This run uses the ASAP7 PDK with modified .lib files. The gates' delay, capacitance and power values were changed, so the results differ from those of the original ASAP7. The other PDK files (.lef, .gds, wire RC) are unchanged.

[config.mk]
export PLATFORM = asap7
export DESIGN_NAME = host_xfer_arb
export DESIGN_NICKNAME = d
export VERILOG_FILES = /design/src/rtl/host_xfer_arb_pkg.sv /design/src/rtl/host_xfer_arb_pick.sv /design/src/rtl/host_xfer_arb.sv
export SDC_FILE = /design/constraint.sdc
export NUM_CORES = 1
export LEC_CHECK = 0
export ABC_AREA = 1
export BUFFER_PORTS_ARGS = -buffer_cell BUFx2_ASAP7_75t_R
export CORE_MARGIN = 1
export CORE_UTILIZATION = 47
export CORNER = WC
export CTS_CLUSTER_SIZE = 30
export DETAILED_ROUTE_END_ITERATION = 12
export HOLD_SLACK_MARGIN = 12.0
export PLACE_DENSITY = 0.85
export SYNTH_ARGS = -nofsm -noshare
export SYNTH_HDL_FRONTEND = slang
export SYNTH_SLANG_ARGS = --single-unit
export WC_NLDM_LIB_FILES = /design/modified/asap7sc7p5t_AO_RVT_SS_nldm_211120.lib /design/modified/asap7sc7p5t_INVBUF_RVT_SS_nldm_220122.lib /design/modified/asap7sc7p5t_OA_RVT_SS_nldm_211120.lib /design/modified/asap7sc7p5t_SIMPLE_RVT_SS_nldm_211120.lib /design/modified/asap7sc7p5t_SEQ_RVT_SS_nldm_220123.lib
[constraint.sdc]
# times in ps, capacitances in fF
create_clock -name cpu_clk -period 660 [get_ports cpu_clk]
set_clock_uncertainty 10 [all_clocks]
set_input_delay 66 -clock cpu_clk [delete_from_list [all_inputs] [get_ports cpu_clk]]
set_output_delay 66 -clock cpu_clk [all_outputs]
set_load 10 [all_outputs]
[src/rtl/host_xfer_arb_pkg.sv]
// Shared types and constants for the host transfer arbiter.
package host_xfer_arb_pkg;

  localparam int unsigned HOST_DW = 16;

  typedef enum logic [1:0] {
    ARB_IDLE = 2'd0,
    ARB_SRQ  = 2'd1,
    ARB_XFER = 2'd2,
    ARB_DONE = 2'd3
  } arb_state_t;

endpackage

[src/rtl/host_xfer_arb_pick.sv]
// Round-robin picker: first set request at or after rr_ptr, wrapping.
module arb_rr_pick #(
  parameter int unsigned NREQ  = 3,
  parameter int unsigned PTR_W = 2
) (
  input  logic [NREQ-1:0]  req,
  input  logic [PTR_W-1:0] rr_ptr,
  output logic [NREQ-1:0]  pick,
  output logic             any
);

  logic found;

  // Scan offsets from rr_ptr; the first requester hit wins.
  always_comb begin
    pick  = '0;
    found = 1'b0;
    any   = |req;
    for (int unsigned k = 0; k < NREQ; k++) begin
      for (int unsigned i = 0; i < NREQ; i++) begin
        if (!found && req[i] && (((32'(rr_ptr) + k) % NREQ) == i)) begin
          pick[i] = 1'b1;
          found   = 1'b1;
        end
      end
    end
  end

endmodule

[src/rtl/host_xfer_arb.sv]
// Host readback arbiter: grants one streaming source at a time, raises
// host_srq, steers host word reads to the granted source.
// Optional watchdog abort enabled by defining HOST_ARB_WDOG_EN.
module host_xfer_arb
  import host_xfer_arb_pkg::*;
#(
  parameter int unsigned NREQ        = 3,
  parameter int unsigned LEN_W       = 11,
  parameter int unsigned WDOG_CYCLES = 65535
) (
  input  logic                      cpu_clk,
  input  logic                      rst_n,
  input  logic [NREQ-1:0]           req,
  input  logic [NREQ*LEN_W-1:0]     req_len,
  output logic [NREQ-1:0]           gnt,
  output logic                      host_srq,
  input  logic                      host_start,
  input  logic                      host_rd,
  output logic [HOST_DW-1:0]        host_dout,
  output logic [NREQ-1:0]           src_rd,
  input  logic [NREQ*HOST_DW-1:0]   src_dout,
  output logic [NREQ-1:0]           xfer_done,
  output logic                      xfer_abort,
  output logic                      busy
);

  localparam int unsigned PTR_W = (NREQ > 1) ? $clog2(NREQ) : 1;

  arb_state_t        state_q, state_d;
  logic [NREQ-1:0]   gnt_q, gnt_d;
  logic [LEN_W-1:0]  cnt_q, cnt_d;
  logic [PTR_W-1:0]  rr_ptr_q, rr_ptr_d;
  logic [NREQ-1:0]   pick;
  logic              any;
  logic [LEN_W-1:0]  pick_len;
  logic [PTR_W-1:0]  rr_adv;
  logic [HOST_DW-1:0] sel_dout;
  logic              in_xfer;
  logic              wdog_hit;

  arb_rr_pick #(
    .NREQ  (NREQ),
    .PTR_W (PTR_W)
  ) u_pick (
    .req    (req),
    .rr_ptr (rr_ptr_q),
    .pick   (pick),
    .any    (any)
  );

  // One-hot muxes: length of the picked source, data of the granted source,
  // and the pointer value just past the granted source.
  always_comb begin
    pick_len = '0;
    sel_dout = '0;
    rr_adv   = '0;
    for (int unsigned i = 0; i < NREQ; i++) begin
      if (pick[i])  pick_len = req_len[i*LEN_W +: LEN_W];
      if (gnt_q[i]) begin
        sel_dout = src_dout[i*HOST_DW +: HOST_DW];
        rr_adv   = PTR_W'((i + 1) % NREQ);
      end
    end
  end

`ifdef HOST_ARB_WDOG_EN
  logic [15:0] idle_q, idle_d;
  logic        wdog_act;

  // Idle counter runs only while waiting on the host; any host activity clears it.
  always_comb begin
    wdog_act = host_start | host_rd;
    wdog_hit = 1'b0;
    idle_d   = '0;
    if ((state_q == ARB_SRQ) || (state_q == ARB_XFER)) begin
      if (!wdog_act) begin
        if (idle_q == 16'(WDOG_CYCLES - 1)) wdog_hit = 1'b1;
        else                                idle_d   = idle_q + 16'd1;
      end
    end
  end

  // Idle counter register.
  always_ff @(posedge cpu_clk) begin
    if (!rst_n) idle_q <= '0;
    else        idle_q <= idle_d;
  end
`else
  assign wdog_hit = 1'b0;
`endif

  // Next-state logic for the grant FSM, grant, word count and pointer.
  always_comb begin
    state_d  = state_q;
    gnt_d    = gnt_q;
    cnt_d    = cnt_q;
    rr_ptr_d = rr_ptr_q;
    unique case (state_q)
      ARB_IDLE: begin
        if (any) begin
          gnt_d   = pick;
          cnt_d   = pick_len;
          state_d = (pick_len == '0) ? ARB_DONE : ARB_SRQ;
        end
      end
      ARB_SRQ: begin
        if (wdog_hit) begin
          gnt_d    = '0;
          rr_ptr_d = rr_adv;
          state_d  = ARB_IDLE;
        end else if (host_start) begin
          state_d = ARB_XFER;
        end
      end
      ARB_XFER: begin
        if (wdog_hit) begin
          gnt_d    = '0;
          rr_ptr_d = rr_adv;
          state_d  = ARB_IDLE;
        end else if (host_rd && (cnt_q != '0)) begin
          cnt_d = cnt_q - LEN_W'(1);
          if (cnt_q == LEN_W'(1)) state_d = ARB_DONE;
        end
      end
      ARB_DONE: begin
        gnt_d    = '0;
        rr_ptr_d = rr_adv;
        state_d  = ARB_IDLE;
      end
      default: state_d = ARB_IDLE;
    endcase
  end

  // State and datapath registers.
  always_ff @(posedge cpu_clk) begin
    if (!rst_n) begin
      state_q  <= ARB_IDLE;
      gnt_q    <= '0;
      cnt_q    <= '0;
      rr_ptr_q <= '0;
    end else begin
      state_q  <= state_d;
      gnt_q    <= gnt_d;
      cnt_q    <= cnt_d;
      rr_ptr_q <= rr_ptr_d;
    end
  end

  // Outputs decoded from state; reads outside XFER are over-reads and see nothing.
  always_comb begin
    in_xfer    = (state_q == ARB_XFER);
    gnt        = gnt_q;
    host_srq   = (state_q == ARB_SRQ);
    busy       = (state_q != ARB_IDLE);
    xfer_done  = (state_q == ARB_DONE) ? gnt_q : '0;
    xfer_abort = wdog_hit;
    src_rd     = in_xfer ? (gnt_q & {NREQ{host_rd}}) : '0;
    host_dout  = in_xfer ? sel_dout : '0;
  end

endmodule
[asap7_excerpts/config.mk]
# Excerpt of asap7/config.mk
# A value set with ?= is a default, which the design's own settings replace.
export DONT_USE_CELLS          = *x1p*_ASAP7* *xp*_ASAP7*
export DONT_USE_CELLS          += SDF* ICG*
export PLACE_DENSITY ?= 0.60
export MIN_ROUTING_LAYER       ?= M2
export MIN_CLK_ROUTING_LAYER   ?= M4
export MAX_ROUTING_LAYER       ?= M7
[asap7_excerpts/tech.lef]
# Excerpt of asap7/lef/asap7_tech_1x_201209.lef
LAYER M2
  TYPE ROUTING ;
  DIRECTION HORIZONTAL ;
  WIDTH 0.018 ;
  PITCH 0.045 0.036 ;
END M2
LAYER M3
  TYPE ROUTING ;
  DIRECTION VERTICAL ;
  PITCH 0.036 ;
  WIDTH 0.018 ;
END M3
LAYER M4
  TYPE ROUTING ;
  DIRECTION HORIZONTAL ;
  PITCH 0.048 ;
  WIDTH 0.024 ;
END M4
LAYER M5
  TYPE ROUTING ;
  DIRECTION VERTICAL ;
  PITCH 0.048 ;
  WIDTH 0.024 ;
END M5
LAYER M6
  TYPE ROUTING ;
  DIRECTION HORIZONTAL ;
  PITCH 0.064 ;
  WIDTH 0.032 ;
END M6
LAYER M7
  TYPE ROUTING ;
  DIRECTION VERTICAL ;
  PITCH 0.064 ;
  WIDTH 0.032 ;
  TYPE ROUTING ;
  DIRECTION VERTICAL ;
END M7
# Excerpt of asap7/lef/asap7sc7p5t_28_R_1x_220121a.lef
SITE asap7sc7p5t
  CLASS CORE ;
  SIZE 0.054 BY 0.270 ;
END asap7sc7p5t
[asap7_excerpts/setRC.tcl]
# Excerpt of asap7/setRC.tcl
# kohm/um and fF/um, for estimates until the routed wires are extracted.
set_layer_rc -layer M2 -resistance 4.62311E-02 -capacitance 1.84542E-01
set_layer_rc -layer M3 -resistance 3.63251E-02 -capacitance 1.53955E-01
set_layer_rc -layer M4 -resistance 2.03083E-02 -capacitance 1.89434E-01
set_layer_rc -layer M5 -resistance 1.93005E-02 -capacitance 1.71593E-01
set_layer_rc -layer M6 -resistance 1.18619E-02 -capacitance 1.76146E-01
set_layer_rc -layer M7 -resistance 1.25311E-02 -capacitance 1.47030E-01
set_wire_rc -signal -resistance 3.23151E-02 -capacitance 1.73323E-01
set_wire_rc -clock -resistance 5.13971E-02 -capacitance 1.44549E-01
[asap7_excerpts/modified/cells.lib]
/* Modified .lib (not the original ASAP7 values) */
/* Excerpt of the modified library that the flow read. It holds, for a selection of cell families,
   the type with the most total area after synthesis of run 1. It also covers part of the worst
   setup path after layout of run 1. Delay tables are given for some arcs of that path, cut to the
   rows and columns near its slews and loads. Of an arc's conditions, only those that set its delay
   on the path are kept. Further tables are examples, with their first few index points only. Units
   and nominal conditions, the same in each file, are given once. Everything else is left out. */
/* /design/modified/asap7sc7p5t_AO_RVT_SS_nldm_211120.lib (modified) */
library (asap7sc7p5t_AO_RVT_SS_nldm_211120) {
  delay_model : table_lookup;
  capacitive_load_unit (1,ff);
  leakage_power_unit : "1pW";
  time_unit : "1ps";
  voltage_unit : "1V";
  nom_voltage : 0.63;
  lu_table_template (delay_template_7x7_x1) {
    variable_1 : input_net_transition;
    variable_2 : total_output_net_capacitance;
  }
  power_lut_template (power_template_7x7_x1) {
    variable_1 : input_transition_time;
    variable_2 : total_output_net_capacitance;
  }
  cell (AO221x1_ASAP7_75t_R) {
    area : 0.1458;
    pin (Y) {
      direction : output;
      function : "(A1 * A2) + (B1 * B2) + (C)";
      timing () {
        related_pin : "B2";
        timing_sense : positive_unate;
        timing_type : combinational;
        when : "(A1 * !A2 * B1 * !C)";
        cell_rise (delay_template_7x7_x1) {
          index_1 ("160, 320");
          index_2 ("0.72, 1.44");
          values ( \
            "57.9889, 63.9123", \
            "74.7112, 81.2413" \
          );
        }
      }
    }
    pin (A1) {
      direction : input;
      capacitance : 0.340981;
    }
    pin (A2) {
      direction : input;
      capacitance : 0.315641;
    }
    pin (B1) {
      direction : input;
      capacitance : 0.377252;
    }
    pin (B2) {
      direction : input;
      capacitance : 0.351828;
    }
    pin (C) {
      direction : input;
      capacitance : 0.349358;
    }
  }
  cell (AOI21x1_ASAP7_75t_R) {
    area : 0.11664;
    leakage_power () {
      value : 3834.59;
    }
    pin (Y) {
      direction : output;
      function : "(!A1 * !B) + (!A2 * !B)";
      internal_power () {
        related_pin : "B";
        when : "(!A1 * !A2)";
        rise_power (power_template_7x7_x1) {
          index_1 ("5, 10, 20");
          index_2 ("0.36, 0.72");
          values ( \
            "0.196639, 0.199047", \
            "0.19325, 0.194527", \
            "0.189339, 0.190596" \
          );
        }
      }
    }
    pin (A1) {
      direction : input;
      capacitance : 0.802971;
    }
    pin (A2) {
      direction : input;
      capacitance : 0.690575;
    }
    pin (B) {
      direction : input;
      capacitance : 0.831753;
    }
  }
}
/* /design/modified/asap7sc7p5t_INVBUF_RVT_SS_nldm_220122.lib (modified) */
library (asap7sc7p5t_INVBUF_RVT_SS_nldm_211120) {
  lu_table_template (delay_template_7x7_x1) {
    variable_1 : input_net_transition;
    variable_2 : total_output_net_capacitance;
  }
  cell (BUFx2_ASAP7_75t_R) {
    area : 0.0729;
    leakage_power () {
      value : 2923.15;
    }
    pin (Y) {
      direction : output;
      function : "A";
      timing () {
        related_pin : "A";
        timing_sense : positive_unate;
        timing_type : combinational;
        cell_rise (delay_template_7x7_x1) {
          index_1 ("20, 40");
          index_2 ("2.88, 5.76, 11.52");
          values ( \
            "40.7977, 52.0143, 73.6948", \
            "48.7152, 59.9423, 81.5255" \
          );
        }
      }
    }
    pin (A) {
      direction : input;
      capacitance : 0.39507;
    }
  }
  cell (INVx1_ASAP7_75t_R) {
    area : 0.04374;
    leakage_power () {
      value : 1654.75;
    }
    pin (Y) {
      direction : output;
      function : "!A";
      timing () {
        related_pin : "A";
        timing_sense : negative_unate;
        timing_type : combinational;
        cell_rise (delay_template_7x7_x1) {
          index_1 ("20, 40");
          index_2 ("1.44, 2.88, 5.76");
          values ( \
            "22.4323, 32.8335, 53.4278", \
            "30.0453, 41.3345, 61.9884" \
          );
        }
      }
    }
    pin (A) {
      direction : input;
      capacitance : 0.422499;
    }
  }
}
/* /design/modified/asap7sc7p5t_OA_RVT_SS_nldm_211120.lib (modified) */
library (asap7sc7p5t_OA_RVT_SS_nldm_211120) {
  lu_table_template (delay_template_7x7_x1) {
    variable_1 : input_net_transition;
    variable_2 : total_output_net_capacitance;
  }
  cell (OA21x2_ASAP7_75t_R) {
    area : 0.10206;
    leakage_power () {
      value : 5340.76;
    }
    pin (Y) {
      direction : output;
      function : "(A1 * B) + (A2 * B)";
      timing () {
        related_pin : "A1";
        timing_sense : positive_unate;
        timing_type : combinational;
        cell_rise (delay_template_7x7_x1) {
          index_1 ("5, 10, 20");
          index_2 ("1.44, 2.88");
          values ( \
            "28.6874, 34.1995", \
            "30.142, 35.6617", \
            "33.4217, 38.915" \
          );
        }
      }
    }
    pin (A1) {
      direction : input;
      capacitance : 0.543785;
    }
    pin (A2) {
      direction : input;
      capacitance : 0.575499;
    }
    pin (B) {
      direction : input;
      capacitance : 0.563504;
    }
  }
}
/* /design/modified/asap7sc7p5t_SIMPLE_RVT_SS_nldm_211120.lib (modified) */
library (asap7sc7p5t_SIMPLE_RVT_SS_nldm_211120) {
  lu_table_template (delay_template_7x7_x1) {
    variable_1 : input_net_transition;
    variable_2 : total_output_net_capacitance;
  }
  power_lut_template (power_template_7x7_x1) {
    variable_1 : input_transition_time;
    variable_2 : total_output_net_capacitance;
  }
  cell (AND2x2_ASAP7_75t_R) {
    area : 0.08748;
    leakage_power () {
      value : 2574.64;
    }
    pin (Y) {
      direction : output;
      function : "(A * B)";
      timing () {
        related_pin : "B";
        timing_sense : positive_unate;
        timing_type : combinational;
        cell_rise (delay_template_7x7_x1) {
          index_1 ("10, 20");
          index_2 ("1.44, 2.88");
          values ( \
            "44.7597, 53.3397", \
            "49.6222, 58.1786" \
          );
        }
      }
      internal_power () {
        related_pin : "B";
        rise_power (power_template_7x7_x1) {
          index_1 ("5, 10, 20");
          index_2 ("1.44, 2.88, 5.76");
          values ( \
            "0.0916397, 0.0956327, 0.0991789", \
            "0.090519, 0.0942473, 0.0978905", \
            "0.0881753, 0.0916285, 0.0950684" \
          );
        }
      }
    }
    pin (A) {
      direction : input;
      capacitance : 0.313247;
    }
    pin (B) {
      direction : input;
      capacitance : 0.343272;
    }
  }
  cell (NAND3x1_ASAP7_75t_R) {
    area : 0.16038;
    leakage_power () {
      value : 2517.25;
    }
    pin (Y) {
      direction : output;
      function : "(!A) + (!B) + (!C)";
      timing () {
        related_pin : "A";
        timing_sense : negative_unate;
        timing_type : combinational;
        cell_rise (delay_template_7x7_x1) {
          index_1 ("5, 10");
          index_2 ("0.72, 1.44");
          values ( \
            "23.1615, 31.4179", \
            "25.5425, 33.658" \
          );
        }
      }
    }
    pin (A) {
      direction : input;
      capacitance : 1.0004;
    }
    pin (B) {
      direction : input;
      capacitance : 0.972021;
    }
    pin (C) {
      direction : input;
      capacitance : 0.929002;
    }
  }
  cell (NOR2x1_ASAP7_75t_R) {
    area : 0.08748;
    leakage_power () {
      value : 2705.06;
    }
    pin (Y) {
      direction : output;
      function : "(!A * !B)";
      timing () {
        related_pin : "A";
        timing_sense : negative_unate;
        timing_type : combinational;
        cell_rise (delay_template_7x7_x1) {
          index_1 ("5, 10");
          index_2 ("0.72, 1.44, 2.88");
          values ( \
            "14.7814, 19.7105, 29.4611", \
            "16.5114, 21.4771, 31.2678" \
          );
        }
      }
    }
    pin (A) {
      direction : input;
      capacitance : 0.902597;
    }
    pin (B) {
      direction : input;
      capacitance : 0.917428;
    }
  }
  cell (OR5x1_ASAP7_75t_R) {
    area : 0.11664;
    leakage_power () {
      value : 1274.52;
    }
    pin (Y) {
      direction : output;
      function : "(A) + (B) + (C) + (D) + (E)";
      timing () {
        related_pin : "A";
        timing_sense : positive_unate;
        timing_type : combinational;
        cell_rise (delay_template_7x7_x1) {
          index_1 ("5, 10, 20");
          index_2 ("0.72, 1.44, 2.88");
          values ( \
            "32.7664, 39.7935, 52.9208", \
            "35.2467, 42.2803, 55.4241", \
            "40.4646, 47.4633, 60.6132" \
          );
        }
      }
    }
    pin (A) {
      direction : input;
      capacitance : 0.357463;
    }
    pin (B) {
      direction : input;
      capacitance : 0.321707;
    }
    pin (C) {
      direction : input;
      capacitance : 0.320564;
    }
    pin (D) {
      direction : input;
      capacitance : 0.321511;
    }
    pin (E) {
      direction : input;
      capacitance : 0.349036;
    }
  }
  cell (TIELOx1_ASAP7_75t_R) {
    area : 0.04374;
    leakage_power () {
      value : 2.86011;
    }
    pin (L) {
      direction : output;
      function : "0";
    }
  }
  cell (XOR2x2_ASAP7_75t_R) {
    area : 0.16038;
    leakage_power () {
      value : 5332.28;
    }
    pin (Y) {
      direction : output;
      function : "(A * !B) + (!A * B)";
      timing () {
        related_pin : "A";
        timing_sense : positive_unate;
        timing_type : combinational;
        when : "!B";
        cell_rise (delay_template_7x7_x1) {
          index_1 ("5, 10");
          index_2 ("1.44, 2.88");
          values ( \
            "28.185, 33.3946", \
            "29.4278, 34.6263" \
          );
        }
      }
    }
    pin (A) {
      direction : input;
      capacitance : 0.686277;
    }
    pin (B) {
      direction : input;
      capacitance : 0.729936;
    }
  }
}
/* /design/modified/asap7sc7p5t_SEQ_RVT_SS_nldm_220123.lib (modified) */
library (asap7sc7p5t_SEQ_RVT_SS_nldm_220123) {
  lu_table_template (delay_template_7x7) {
    variable_1 : input_net_transition;
    variable_2 : total_output_net_capacitance;
  }
  power_lut_template (passive_power_template_7x1) {
    variable_1 : input_transition_time;
  }
  cell (DFFHQNx1_ASAP7_75t_R) {
    area : 0.2916;
    leakage_power () {
      value : 6894.65;
    }
    pin (QN) {
      direction : output;
      function : "IQN";
      timing () {
        related_pin : "CLK";
        timing_sense : non_unate;
        timing_type : rising_edge;
        cell_fall (delay_template_7x7) {
          index_1 ("40, 80");
          index_2 ("0.72, 1.44, 2.88");
          values ( \
            "70.6497, 77.8707, 89.2542", \
            "79.9059, 87.1192, 98.4979" \
          );
        }
      }
    }
    pin (CLK) {
      direction : input;
      capacitance : 0.451104;
      internal_power () {
        when : "(!D * !QN)";
        fall_power (passive_power_template_7x1) {
          index_1 ("5, 10");
          values ( \
            "0.32945, 0.327915" \
          );
        }
      }
    }
    pin (D) {
      direction : input;
      capacitance : 0.529973;
    }
    ff (IQN,IQNN) {
      clocked_on : "CLK";
      next_state : "!D";
    }
  }
}
# results with the modified .lib
Word-level counts from Yosys, hierarchy flattened:

Index checks and enable logic that the tools add are counted.
W data, S select, Z words.

* output and inout port bits: 28
* flip-flop bits (word level): 18
* word-level logic and storage cells: 104
* bits of input ports: 88

* equal/unequal tests: 14
* bitwise operators: 2
* multiplexer cells: 39
* reductions and logical operators: 39
* div/mod/pow operators: 3
* $add $sub $neg: 3

Operator list (count)
* $eq A32 B1 Y1 const B: 3
* $eq A32 B2 Y1 const B: 3
* $logic_not A32 Y1: 3
* $mod A32 B2 Y32 const B: 2
* $mux W16: 4
* $mux W11: 5
* $mod A2 B2 Y32 const B: 1
* $pmux W11 S2: 1
* $logic_and A1 B1 Y1: 18
* $mux W1: 17
* $mux W2: 7
* $eq A11 B1 Y1 const B: 1
* $logic_not A11 Y1: 1
* $reduce_bool A11 Y1: 1
* $sub A11 B1 Y11 const B: 1
* $mux W3: 3
* $logic_not A1 Y1: 8
* $pmux W2 S4: 1
* $ne A2 B1 Y1 const B: 3
* $pmux W3 S2: 1
* $eq A2 B2 Y1 const B: 2
* $reduce_and A4 Y1: 1
* $reduce_bool A2 Y1: 2
* $add A2 B1 Y3 const B: 1
* other kinds (10): 10

Logic depth before layout (Yosys ltp):

Gate-level depths: netlist of run 1.

* word-level depth: 41
* gate-level depth with buffers: 15
* depth with buffers taken out: 15

Cells and area by module:

From an unflattened synthesis of run 1, not the netlist that was laid out.

* cells, all modules: 322
* area total of the unflattened synthesis: 34.832 um2

Modules (own cells, without submodules)
* host_xfer_arb: seq. area each 5.249 um2, area each 31.741 um2, cells an instance 294, instances 1
* arb_rr_pick: seq. area each 0.000 um2, area each 3.091 um2, cells an instance 28, instances 1

Worst setup path before layout of run 1:

Ideal clock, no wire load.

* path kind: flip-flop to output port
* from: register gnt_q[0], in the netlist gnt[0]
* to: output port host_dout[10]
* required time: 584.0 ps
* arrival: 479.8 ps
* buffers on the path: 1
* cell stages (with the launch flop): 6
* slack: 104.2 ps
* cell sequence: DFFHQNx1 -> INVx1 -> AND3x1 -> BUFx2 -> AO221x1 -> AND2x2

* longest elaborated chain between the ends: 4

Ends and longest elaborated chain
* from (decl): RTL line host_xfer_arb.sv:30 `logic [NREQ-1:0] gnt_q, gnt_d;`
* from (signal assigned): RTL line host_xfer_arb.sv:143 `gnt_q <= gnt_d;`
* $mux W16 (3 in a row): RTL line host_xfer_arb.sv:59 `if (gnt_q[i]) begin`
* $mux W16: RTL line host_xfer_arb.sv:158 `host_dout = in_xfer ? sel_dout : '0;`
* to (decl): RTL line host_xfer_arb.sv:19 `output logic [HOST_DW-1:0] host_dout,`

Every way passes these cells.

Worst setup path in the final report of run 1:

* from: register gnt_q[0], in the netlist gnt[0]
* to: output port host_dout[5]

Same word-level chain as after synthesis.

Use of the excerpt's cells after synthesis of run 1:

Instances and area
* DFFHQNx1: count 18, area 5.249 um2
* AOI21x1: count 30, area 3.499 um2
* AND2x2: count 37, area 3.237 um2
* NOR2x1: count 35, area 3.062 um2
* OA21x2: count 28, area 2.858 um2
* AO221x1: count 16, area 2.333 um2
* INVx1: count 44, area 1.925 um2
* BUFx2: count 14, area 1.021 um2
* XOR2x2: count 3, area 0.481 um2
* NAND3x1: count 2, area 0.321 um2
* OR5x1: count 2, area 0.233 um2
* TIELOx1: count 1, area 0.044 um2
* types not in the excerpt (25): count 80, area 9.375 um2
* total: count 310, area 33.636 um2

Worst setup path after layout of run 1, arc by arc:

With extracted wires. A load is pins plus wire; the timer also models wire resistance, so a delay can differ from the table's value at that load.

* path kind: flip-flop to output port
* clock arrival at the launching flip-flop: 78.2 ps

Arcs
* DFFHQNx1: pins CLK->QN, edges rise->fall, wire delay to the input 0.0 ps, input slew 60.0 ps, fanout 2, load capacitance 1.38 fF, cell delay 81.9 ps, arrival at the output 160.1 ps
* INVx1: pins A->Y, edges fall->rise, wire delay to the input 0.0 ps, input slew 34.0 ps, fanout 4, load capacitance 2.30 fF, cell delay 34.3 ps, arrival at the output 194.4 ps
* AND3x1: pins A->Y, edges rise->rise, wire delay to the input 0.1 ps, input slew 46.1 ps, fanout 17, load capacitance 9.32 fF, cell delay 151.9 ps, arrival at the output 346.4 ps
* AO221x1: pins B2->Y, edges rise->rise, wire delay to the input 3.9 ps, input slew 221.0 ps, fanout 1, load capacitance 0.35 fF, cell delay 61.2 ps, arrival at the output 411.5 ps
* AND2x2: pins B->Y, edges rise->rise, wire delay to the input 0.0 ps, input slew 19.4 ps, fanout 1, load capacitance 0.74 fF, cell delay 45.1 ps, arrival at the output 456.7 ps
* BUFx2: pins A->Y, edges rise->rise, wire delay to the input 0.1 ps, input slew 30.2 ps, fanout 1, load capacitance 10.19 fF, cell delay 72.1 ps, arrival at the output 528.8 ps

* arrival: 529.9 ps
* required time: 584.0 ps
* slack: 54.1 ps

# results with the modified .lib
==> key figures, run 1 <==
Run status
  – Outcome: finished, final reports clean

Synth
  – Mapped Cells: just over 300
  – Sequential-to-total area share from yosys stat: 15.60%
  – Syn Area/Cell: between 0.1 and 0.15 um2
  – Ys async rst share: 0%
  – Net count after synthesis: 398
  – Number of synthesized register bits: 18
  – Synthesis Warnings: 1
  – Distinct cells, synth: 37
  – Prevailing post-synth register cell: DFFHQNx1
  – Synth Cell Area: around 34 um2

Placed design
  – Routability cong.: around 0.54
  – IO Port Bufs: between 100 and 150
  – DP Wirelength: 695.6 um
  – Dpl cell area: 42.27 um2

Critical path
  – Critical path type: register to output port
  – Critical Path Fanout Max: 17
  – Worst setup startpoint: gnt[0]
  – CP max stage delay: approximately 150 ps
  – Reg2reg end: cnt_q[8]
  – Worst setup EP type: output port
  – Worst path required time: 584 ps
  – CP Buf/Inv Count: 2
  – CP Launch Type: register
  – R2R depth: 11
  – Critical path's top delay family: simple AND/OR/NAND/NOR gates
  – CP max stage cell: AND3x1
  – Critical path, cell by cell: INVx1 -> AND3x1 -> AO221x1 -> AND2x2 -> BUFx2
  – Critical path depth in cells: 5
  – FF-to-FF Start: cnt_q[0]
  – R2r setup slk: 81 ps
  – End point of the critical path: host_dout[5]
  – WP data arrival: 530 ps

GRT
  – Number of global-route vias before repair: 3060
  – Largest net degree at the start of global routing: 28
  – First-pass GRT wire length: 1320 um
  – Gr usage total: under 10%
  – Grt ovf: 0

CTS
  – CTS tree: built
  – TritonCTS Buffers: 3
  – Number of cells upsized or downsized after cts: 0
  – Clock Path Buffers: 2
  – Hold Buf Count CTS: 0
  – CTS root buf: BUFx2
  – CTS Sinks: 18
  – Worst-path clk slew: approximately 60 ps
  – H-Tree Depth: 1
  – Clock Latency Late Sink: 78 ps
  – # Post-CTS Setup Buffers: 0

STA
  – Final Hold Viols: 0
  – Fin. max-slew vios: 0
  – Fin crit period: approximately 610 ps
  – Final Cycle Share: about nine tenths
  – WHS: 34.99 ps
  – Worst Tran Pin Value: approximately 230 ps
  – Max-slew headroom: 27.12%
  – Post-route setup TNS: 0 ps
  – Max Clk Rate: ~1.7 GHz
  – Final setup fails: 0
  – RSZ-0062 raised after global routing: no

Pwr
  – Leak: 0.9937 uW
  – Worst vdd ir: 0.001069 V
  – Pwr dens: 3557 mW/mm2

Worst hold path
  – Worst hold stages: 2
  – Hold Crit Class: primary input to register
  – Hold Startpoint: rst_n

Flow run
  – Max Cap Viol: 0

Layout
  – Layout Nets: 500
  – Share of layout cells above drive strength 1: 51.58%
  – Number of inserted diodes: 0
  – Filler cells: 388
  – P&R area growth vs syn: 26.92%
  – Design area: 42.69 um2

Drt
  – Routed vias: 3034
  – Iter 0 DRT Violations: 66
  – Total wire length: 809 um
  – Vias/cell: between 6 and 7
  – WL/cell: 1.710 um
  – Routed Antenna Nets: 0
  – DRC errors left: 0
  – Pre-antenna DRT Iters: 4

Floorplanning
  – Starting Density: 47.70%
  – I/O pin total: 116
  – Die ar.: 109.4 um2
  – Die height: between 10 and 15 um
  – Num rows: 31
  – Core region area: 70.51 um2
  – Die Span X: 10.46 um
## cells by family after synthesis
kind of cell	share of synthesized area, %
AO/OA/AOI/OAI	37.97
XOR/XNOR	2.384
buffers and inverters	13.78
flip-flops	15.60
other	0.1300
AND/OR/NAND/NOR	30.13
## per-stage QoR
stage	util [%]	worst slack, ps	power (uW)	instances
3_3_place_gp	59.95	103.9	136.0	469
6_report	60.55	54.12	151.8	473
3_5_place_dp	59.95	89.34	137.2	469
4_1_cts	60.55	54.09	152.0	473
2_1_floorplan	-	104.2	123.6	310
5_1_grt	60.55	29.79	158.5	473
## layout make-up
class | count | area, um2 | area share (%)
clock buffer | 4 | 0.4228 | 0.9904
inverter | 56 | 2.712 | 6.352
multi-input combinational | 215 | 23.71 | 55.53
sequential | 18 | 5.249 | 12.30
tap | 62 | 1.808 | 4.235
tie | 1 | 0.04374 | 0.1025
timing repair buffer | 117 | 8.748 | 20.49
## worst reg2reg max path, stage by stage (launching register included)
cell	delay, ps
DFFHQNx1	87
INVx2	30
NOR2x2	25
AND3x1	73
NAND2x2	59
INVx2	33
AO21x1	36
AOI21x1	52
BUFx6f	62
OA21x2	33
OA21x2	31
OA21x2	31
## report_power, final
part,switching [uW],internal [uW]
clock,8.09,6.74
combinational,60.1,41.4
sequential,7.84,26.7
total,76.1,74.8
## state kept, by name, indices dropped and copies added, names as in the netlist
| register | count |
|---|---|
| cnt_q | 11 |
| gnt | 3 |
| rr_ptr_q | 2 |
| state_q | 2 |
## placed cells by master, fill, tap and decap left out, types with 3 or more instances in the layout
cell,synthesis,layout
AND2x2,37,37
NAND2x1,3,3
OAI21x1,11,11
OA21x2,28,28
AOI21x1,30,30
NOR3x1,4,4
INVx1,44,44
INVx2,8,8
BUFx6f,4,3
XOR2x2,3,3
NOR2x1,35,35
BUFx2,14,117
AO21x1,10,10
DFFHQNx1,18,18
NOR2x2,4,4
AOI211x1,7,7
AND3x1,8,8
AO221x1,16,16
## how the worst min path moves through the flow
stage | slack (ps) | end
floorplan | 61 | cnt_q[7]
global placement | 68 | cnt_q[7]
detailed placement | 65 | cnt_q[7]
CTS | 33 | gnt[1]
global route | 33 | cnt_q[8]
finish | 35 | gnt[1]
## cells in the mapped netlist (2+ instances only)
| master | count | area [um2] |
|---|---|---|
| INVx2 | 8 | 0.4666 |
| XOR2x2 | 3 | 0.4811 |
| AO221x1 | 16 | 2.333 |
| NOR2x2 | 4 | 0.5832 |
| AND4x1 | 2 | 0.2041 |
| BUFx2 | 14 | 1.021 |
| XNOR2x2 | 2 | 0.3208 |
| NOR2x1 | 35 | 3.062 |
| DFFHQNx1 | 18 | 5.249 |
| OA21x2 | 28 | 2.858 |
| NAND2x2 | 2 | 0.2916 |
| AND2x2 | 37 | 3.237 |
| NAND2x1 | 3 | 0.2624 |
| AOI211x1 | 7 | 1.225 |
| INVx3 | 2 | 0.1458 |
| NOR3x1 | 4 | 0.6415 |
| AO21x1 | 10 | 0.8748 |
| BUFx6f | 4 | 0.5832 |
| AOI21x1 | 30 | 3.499 |
| AND3x1 | 8 | 0.6998 |
| OR5x1 | 2 | 0.2333 |
| OAI21x1 | 11 | 1.283 |
| INVx1 | 44 | 1.925 |
| INVx4 | 2 | 0.1750 |
| NAND3x1 | 2 | 0.3208 |
## per-layer routing
| metal | wire length, um | global-route usage [%] |
|---|---|---|
| M7 | 0 | 0 |
| M6 | 0 | 0 |
| M5 | 71 | 4.245 |
| M4 | 81 | 2.535 |
| M3 | 375 | 18.91 |
| M2 | 280 | 18.27 |
(Power assumes the default switching activity.)
==> run 2: changes to the inputs <==
Settings changed: CTS_BUF_LIST from default to BUFx4_ASAP7_75t_R, SKIP_CTS_REPAIR_TIMING from default to 1.
# results with the modified .lib
==> key figures, run 2 (synthesis gave the netlist of run 1 again) <==
Pwr
  – P_sw: 76.29 uW
  – Clk pwr share: 8.9%
  – Comb power frac: approximately two thirds
  – Cell internal pwr: 73.25 uW
  – Switching Fraction: 50.68%
  – Leak: between 0.9 and 1 uW
  – Pwr dens: 3531 mW/mm2
  – Seq pwr share: 23.0%
  – Worst vdd ir: about 0.0011 V

Placed design
  – Routability cong.: 0.5412
  – DP Wirelength: 695.6 um
  – IO Port Bufs: 114
  – Setup WS pre-CTS: about 89 ps

Drt
  – WL/cell: 1.715 um
  – DRT M2 WL: 283 um
  – Iter 0 DRT Violations: 44
  – Vias/cell: 6.488
  – DR WL M4: 75 um
  – Routed Antenna Nets: 0
  – Total wire length: about 810 um
  – DRC errors left: 0
  – Pre-antenna DRT Iters: 3
  – Max layer used: M5
  – Routed vias: between 3000 and 4000
  – WL M3: roughly 380 um

Critical path
  – CP Launch Type: register
  – Critical path type: register to output port
  – FF-to-FF Start: cnt_q[0]
  – Worst setup EP type: output port
  – R2r setup slk: 84 ps
  – Worst setup startpoint: gnt[0]
  – WP data arrival: 533 ps
  – Reg2reg end: cnt_q[10]
  – Worst path required time: between 500 and 600 ps
  – R2R depth: 11
  – Critical Path Fanout Max: 17

CTS
  – CTS root buf: BUFx4
  – Clock Latency Late Sink: between 80 and 90 ps
  – CTS tree: built
  – Clock Path Buffers: 2
  – CTS Sinks: 18
  – TritonCTS Buffers: 3
  – H-Tree Depth: 1
  – Worst-path clk slew: 38 ps

STA
  – RSZ-0062 raised after global routing: no
  – Final Cycle Share: 92.33%
  – Fin crit period: 609.4 ps
  – WHS: a little over 30 ps
  – Final setup fails: 0
  – Worst Tran Pin Value: ~230 ps
  – Fin. max-slew vios: 0
  – Fin worst setup slack: 50.61 ps
  – Max-slew headroom: roughly 27%
  – Post-route setup TNS: 0 ps
  – Max Clk Rate: 1.641 GHz
  – Final Hold Viols: 0

Floorplanning
  – Starting Density: 47.70%
  – Die Span X: 10.46 um
  – I/O pin total: between 100 and 150
  – Num rows: 31
  – Die height: 10.46 um
  – Die ar.: 109.4 um2
  – Core region area: 70.51 um2

Worst hold path
  – Hold Startpoint: rst_n
  – Worst hold stages: 2
  – Hold Crit Class: primary input to register
  – Hold EP: cnt_q[9]

Layout
  – Commonest non-fill, non-tap cell in the layout: BUFx2
  – Filler cells: 385
  – Largest Register: cnt_q
  – P&R area growth vs syn: 26.74%
  – Layout Nets: 500
  – Share of layout cells above drive strength 1: between 50% and 60%
  – Most frequent cells in the layout: 114 x BUFx2, 44 x INVx1, 37 x AND2x2, 35 x NOR2x1, 30 x AOI21x1
  – Final core utilization: a little over 60%
  – Number of inserted diodes: 0
  – Flip-flop count of the largest register after layout: 11

Run status
  – Outcome: finished, final reports clean

GRT
  – Number of global-route vias before repair: 3038
  – First-pass GRT wire length: 1317 um
  – Grt ovf: 0
  – Largest net degree at the start of global routing: 28
  – Gr usage total: 9.067%

Flow run
  – Max Cap Viol: 0
==> run 2: per-stage QoR <==
step,cell area (um2),power [uW],cells
after floorplan,33.64,123.6,310
after global placement,42.27,136.0,469
after detailed placement,42.27,137.2,469
after CTS,42.63,150.4,473
after global routing,42.63,156.8,473
final,42.63,150.5,473
==> run 2: area by class of cell <==
class / count / area [um2] / share of cell area, %
clock inverter: 1 / 0.05832 / 0.1368
tie: 1 / 0.04374 / 0.1026
clock buffer: 3 / 0.3062 / 0.7182
inverter: 56 / 2.712 / 6.361
timing repair buffer: 117 / 8.748 / 20.52
tap: 62 / 1.808 / 4.241
multi-input combinational: 215 / 23.71 / 55.61
sequential: 18 / 5.249 / 12.31
==> run 2: per-layer routing <==
| layer | up-vias | global-route usage [%] |
|---|---|---|
| M6 | 0 | 0 |
| M3 | 212 | 19.11 |
| M7 | - | 0 |
| M1 | 1234 | - |
| M4 | 87 | 2.498 |
| M5 | 0 | 3.862 |
| M2 | 1536 | 18.40 |
==> run 2: worst max path at each step <==
stage	to	slack [ps]	cells after the start
2_1_floorplan	host_dout[10]	104	5
3_3_place_gp	cnt_q[10]	104	11
3_5_place_dp	cnt_q[10]	89	11
4_1_cts	src_rd[2]	52	4
5_1_grt	host_dout[5]	29	5
6_report	host_dout[5]	51	5
==> run 2: power groups by stage <==
| stage | clock [uW] | sequential, uW | combinational [uW] |
|---|---|---|---|
| floorplan | 0 | 33.4 | 90.2 |
| global placement | 0 | 35.4 | 101 |
| global route | 14.0 | 35.2 | 108 |
| detailed placement | 0 | 35.3 | 102 |
| finish | 13.4 | 34.6 | 102 |
| CTS | 13.4 | 34.6 | 102 |
==> run 2: worst max-delay path, stage by stage (launching register included) <==
cell and delay [ps]:
DFFHQNx1 77, INVx1 34, AND3x1 152, AO221x1 61, AND2x2 45, BUFx2 72
==> run 3: changes to the inputs <==
Settings changed: PLACE_DENSITY 0.85 to 0.89.
# results with the modified .lib
==> key figures, run 3 (synthesis gave the netlist of run 1 again) <==
Floorplanning
  – Num rows: 31
  – I/O pin total: around 120
  – Starting Density: 47.70%
  – Die ar.: 109.4 um2
  – Core region area: ~70 um2
  – Die Span X: 10.46 um
  – Die height: 10.46 um

CTS
  – TritonCTS Buffers: 3
  – H-Tree Depth: 1
  – CTS root buf: BUFx4
  – Clock Latency Late Sink: 86 ps
  – CTS tree: built
  – Clock Path Buffers: 2
  – CTS Sinks: 18
  – Worst-path clk slew: 38 ps

Pwr
  – Cell internal pwr: 73.09 uW
  – Worst vdd ir: about 0.0011 V
  – Pwr dens: around 3500 mW/mm2
  – Switching Fraction: 50.92%
  – Clk pwr share: between 8 and 9%
  – Comb power frac: 68.1%
  – Leak: 0.9921 uW
  – P_sw: 76.86 uW
  – Seq pwr share: 23.0%

STA
  – RSZ-0062 raised after global routing: no
  – Final Cycle Share: 95.10%
  – Final Hold Viols: 0
  – Final setup fails: 0
  – Worst Tran Pin Value: 232.9 ps
  – Fin worst setup slack: ~32 ps
  – Max Clk Rate: approximately 1.6 GHz
  – Fin. max-slew vios: 0
  – Fin crit period: 627.7 ps
  – Post-route setup TNS: 0 ps
  – Max-slew headroom: 27.23%

Worst hold path
  – Hold Crit Class: primary input to register
  – Hold Startpoint: rst_n
  – Hold EP: gnt[1]
  – Worst hold stages: 2

Layout
  – Filler cells: ~360
  – Most frequent cells in the layout: 114 x BUFx2, 44 x INVx1, 37 x AND2x2, 35 x NOR2x1, 30 x AOI21x1
  – Share of layout cells above drive strength 1: ~52%
  – Area of the multi-input gates: 23.71 um2
  – Register area: 5.249 um2
  – Layout Nets: 500
  – Commonest non-fill, non-tap cell in the layout: BUFx2
  – Flip-flop count of the largest register after layout: 11
  – Number of inserted diodes: 0
  – P&R area growth vs syn: 26.74%
  – Design area: 42.63 um2
  – Final non-filler cell total: 473
  – Largest Register: cnt_q

GRT
  – Grt ovf: 0
  – First-pass GRT wire length: 1326 um
  – Number of global-route vias before repair: approximately 3000
  – Gr usage total: between 9 and 10%
  – Largest net degree at the start of global routing: 24

Critical path
  – Reg2reg end: state_q[1]
  – WP data arrival: 552 ps
  – Worst path required time: 584 ps
  – R2r setup slk: 111 ps
  – CP max stage cell: DFFHQNx1
  – Most common cell on crit path: AND2x2
  – FF-to-FF Start: rr_ptr_q[0]
  – Worst setup EP type: output port
  – CP max stage delay: between 90 and 100 ps
  – Critical path type: register to output port
  – Critical path, cell by cell: INVx1 -> BUFx6f -> NOR2x1 -> AND2x2 -> AO221x1 -> AND2x2 -> BUFx2
  – R2R depth: 8
  – CP Launch Type: register
  – Critical Path Fanout Max: 19

Drt
  – Pre-antenna DRT Iters: 4
  – WL/cell: 1.712 um
  – Routed vias: between 3000 and 4000
  – DR WL M4: 75 um
  – Iter 0 DRT Violations: between 70 and 80
  – WL M3: approximately 380 um
  – DRT M2 WL: between 200 and 300 um
  – Routed Antenna Nets: 0
  – Vias/cell: ~6.4
  – DRC errors left: 0
  – Total wire length: roughly 800 um

Run status
  – Outcome: finished, final reports clean

Placed design
  – DP Wirelength: ~700 um
  – Routability cong.: 0.5325
  – Placed Cells: 469
  – Dpl cell area: ~42 um2
  – Setup WS pre-CTS: 108.0 ps
  – IO Port Bufs: about 110

Flow run
  – Max Cap Viol: 0
run 3: cell counts in the layout (fill, tap and decap cells not counted):
Identical to the previous run, type by type.
run 3: worst max-delay path: cells and delay by family (launching register included):
family          cells  cell delay, ps
simple gates        3             189
flops               1              90
buf+inv             3             138
compound gates      1              44
run 3: power by group through the flow:
| stage | clock network (uW) | logic, uW | registers, uW |
|---|---|---|---|
| floorplan | 0 | 90.2 | 33.4 |
| global placement | 0 | 101 | 35.3 |
| detailed placement | 0 | 102 | 35.5 |
| CTS | 13.3 | 103 | 34.7 |
| global route | 14.1 | 108 | 35.3 |
| finish | 13.4 | 103 | 34.7 |
run 3: stage by stage:
stage | power, uW | hold WS, ps | utilization, %
6_report | 150.9 | 31.89 | 60.46
5_1_grt | 157.3 | 30.67 | 60.46
2_1_floorplan | 123.6 | 61.15 | -
3_3_place_gp | 136.5 | 66.38 | 59.95
4_1_cts | 150.9 | 30.43 | 60.46
3_5_place_dp | 137.7 | 65.51 | 59.95
run 3: worst max-delay path by stage:
stage / from / to / slack [ps] / cells past startpoint
after CTS: gnt[2] / host_dout[2] / 30 / 7
after global placement: state_q[0] / cnt_q[4] / 127 / 7
after detailed placement: req[1] / state_q[1] / 108 / 9
after floorplan: gnt[0] / host_dout[10] / 104 / 5
after global routing: gnt[2] / host_dout[2] / 14 / 7
final: gnt[2] / host_dout[7] / 32 / 7
run 3: layout make-up:
class | instances | share of cell area, %
clock buffers | 3 | 0.7182
clock inverters | 1 | 0.1368
inverters | 56 | 6.361
multi-input cells | 215 | 55.61
flip-flops and latches | 18 | 12.31
well taps | 62 | 4.241
tie cells | 1 | 0.1026
repair buffers | 117 | 20.52
run 3: routing by layer:
metal / up-vias / share of wire [%] / GRT usage [%]
M2: 1486 / 34 / 19.40
M1: 1234 / - / -
M5: 0 / 9.4 / 4.321
M7: - / 0 / 0
M6: 0 / 0 / 0
M4: 87 / 9.3 / 1.837
M3: 224 / 47 / 18.62
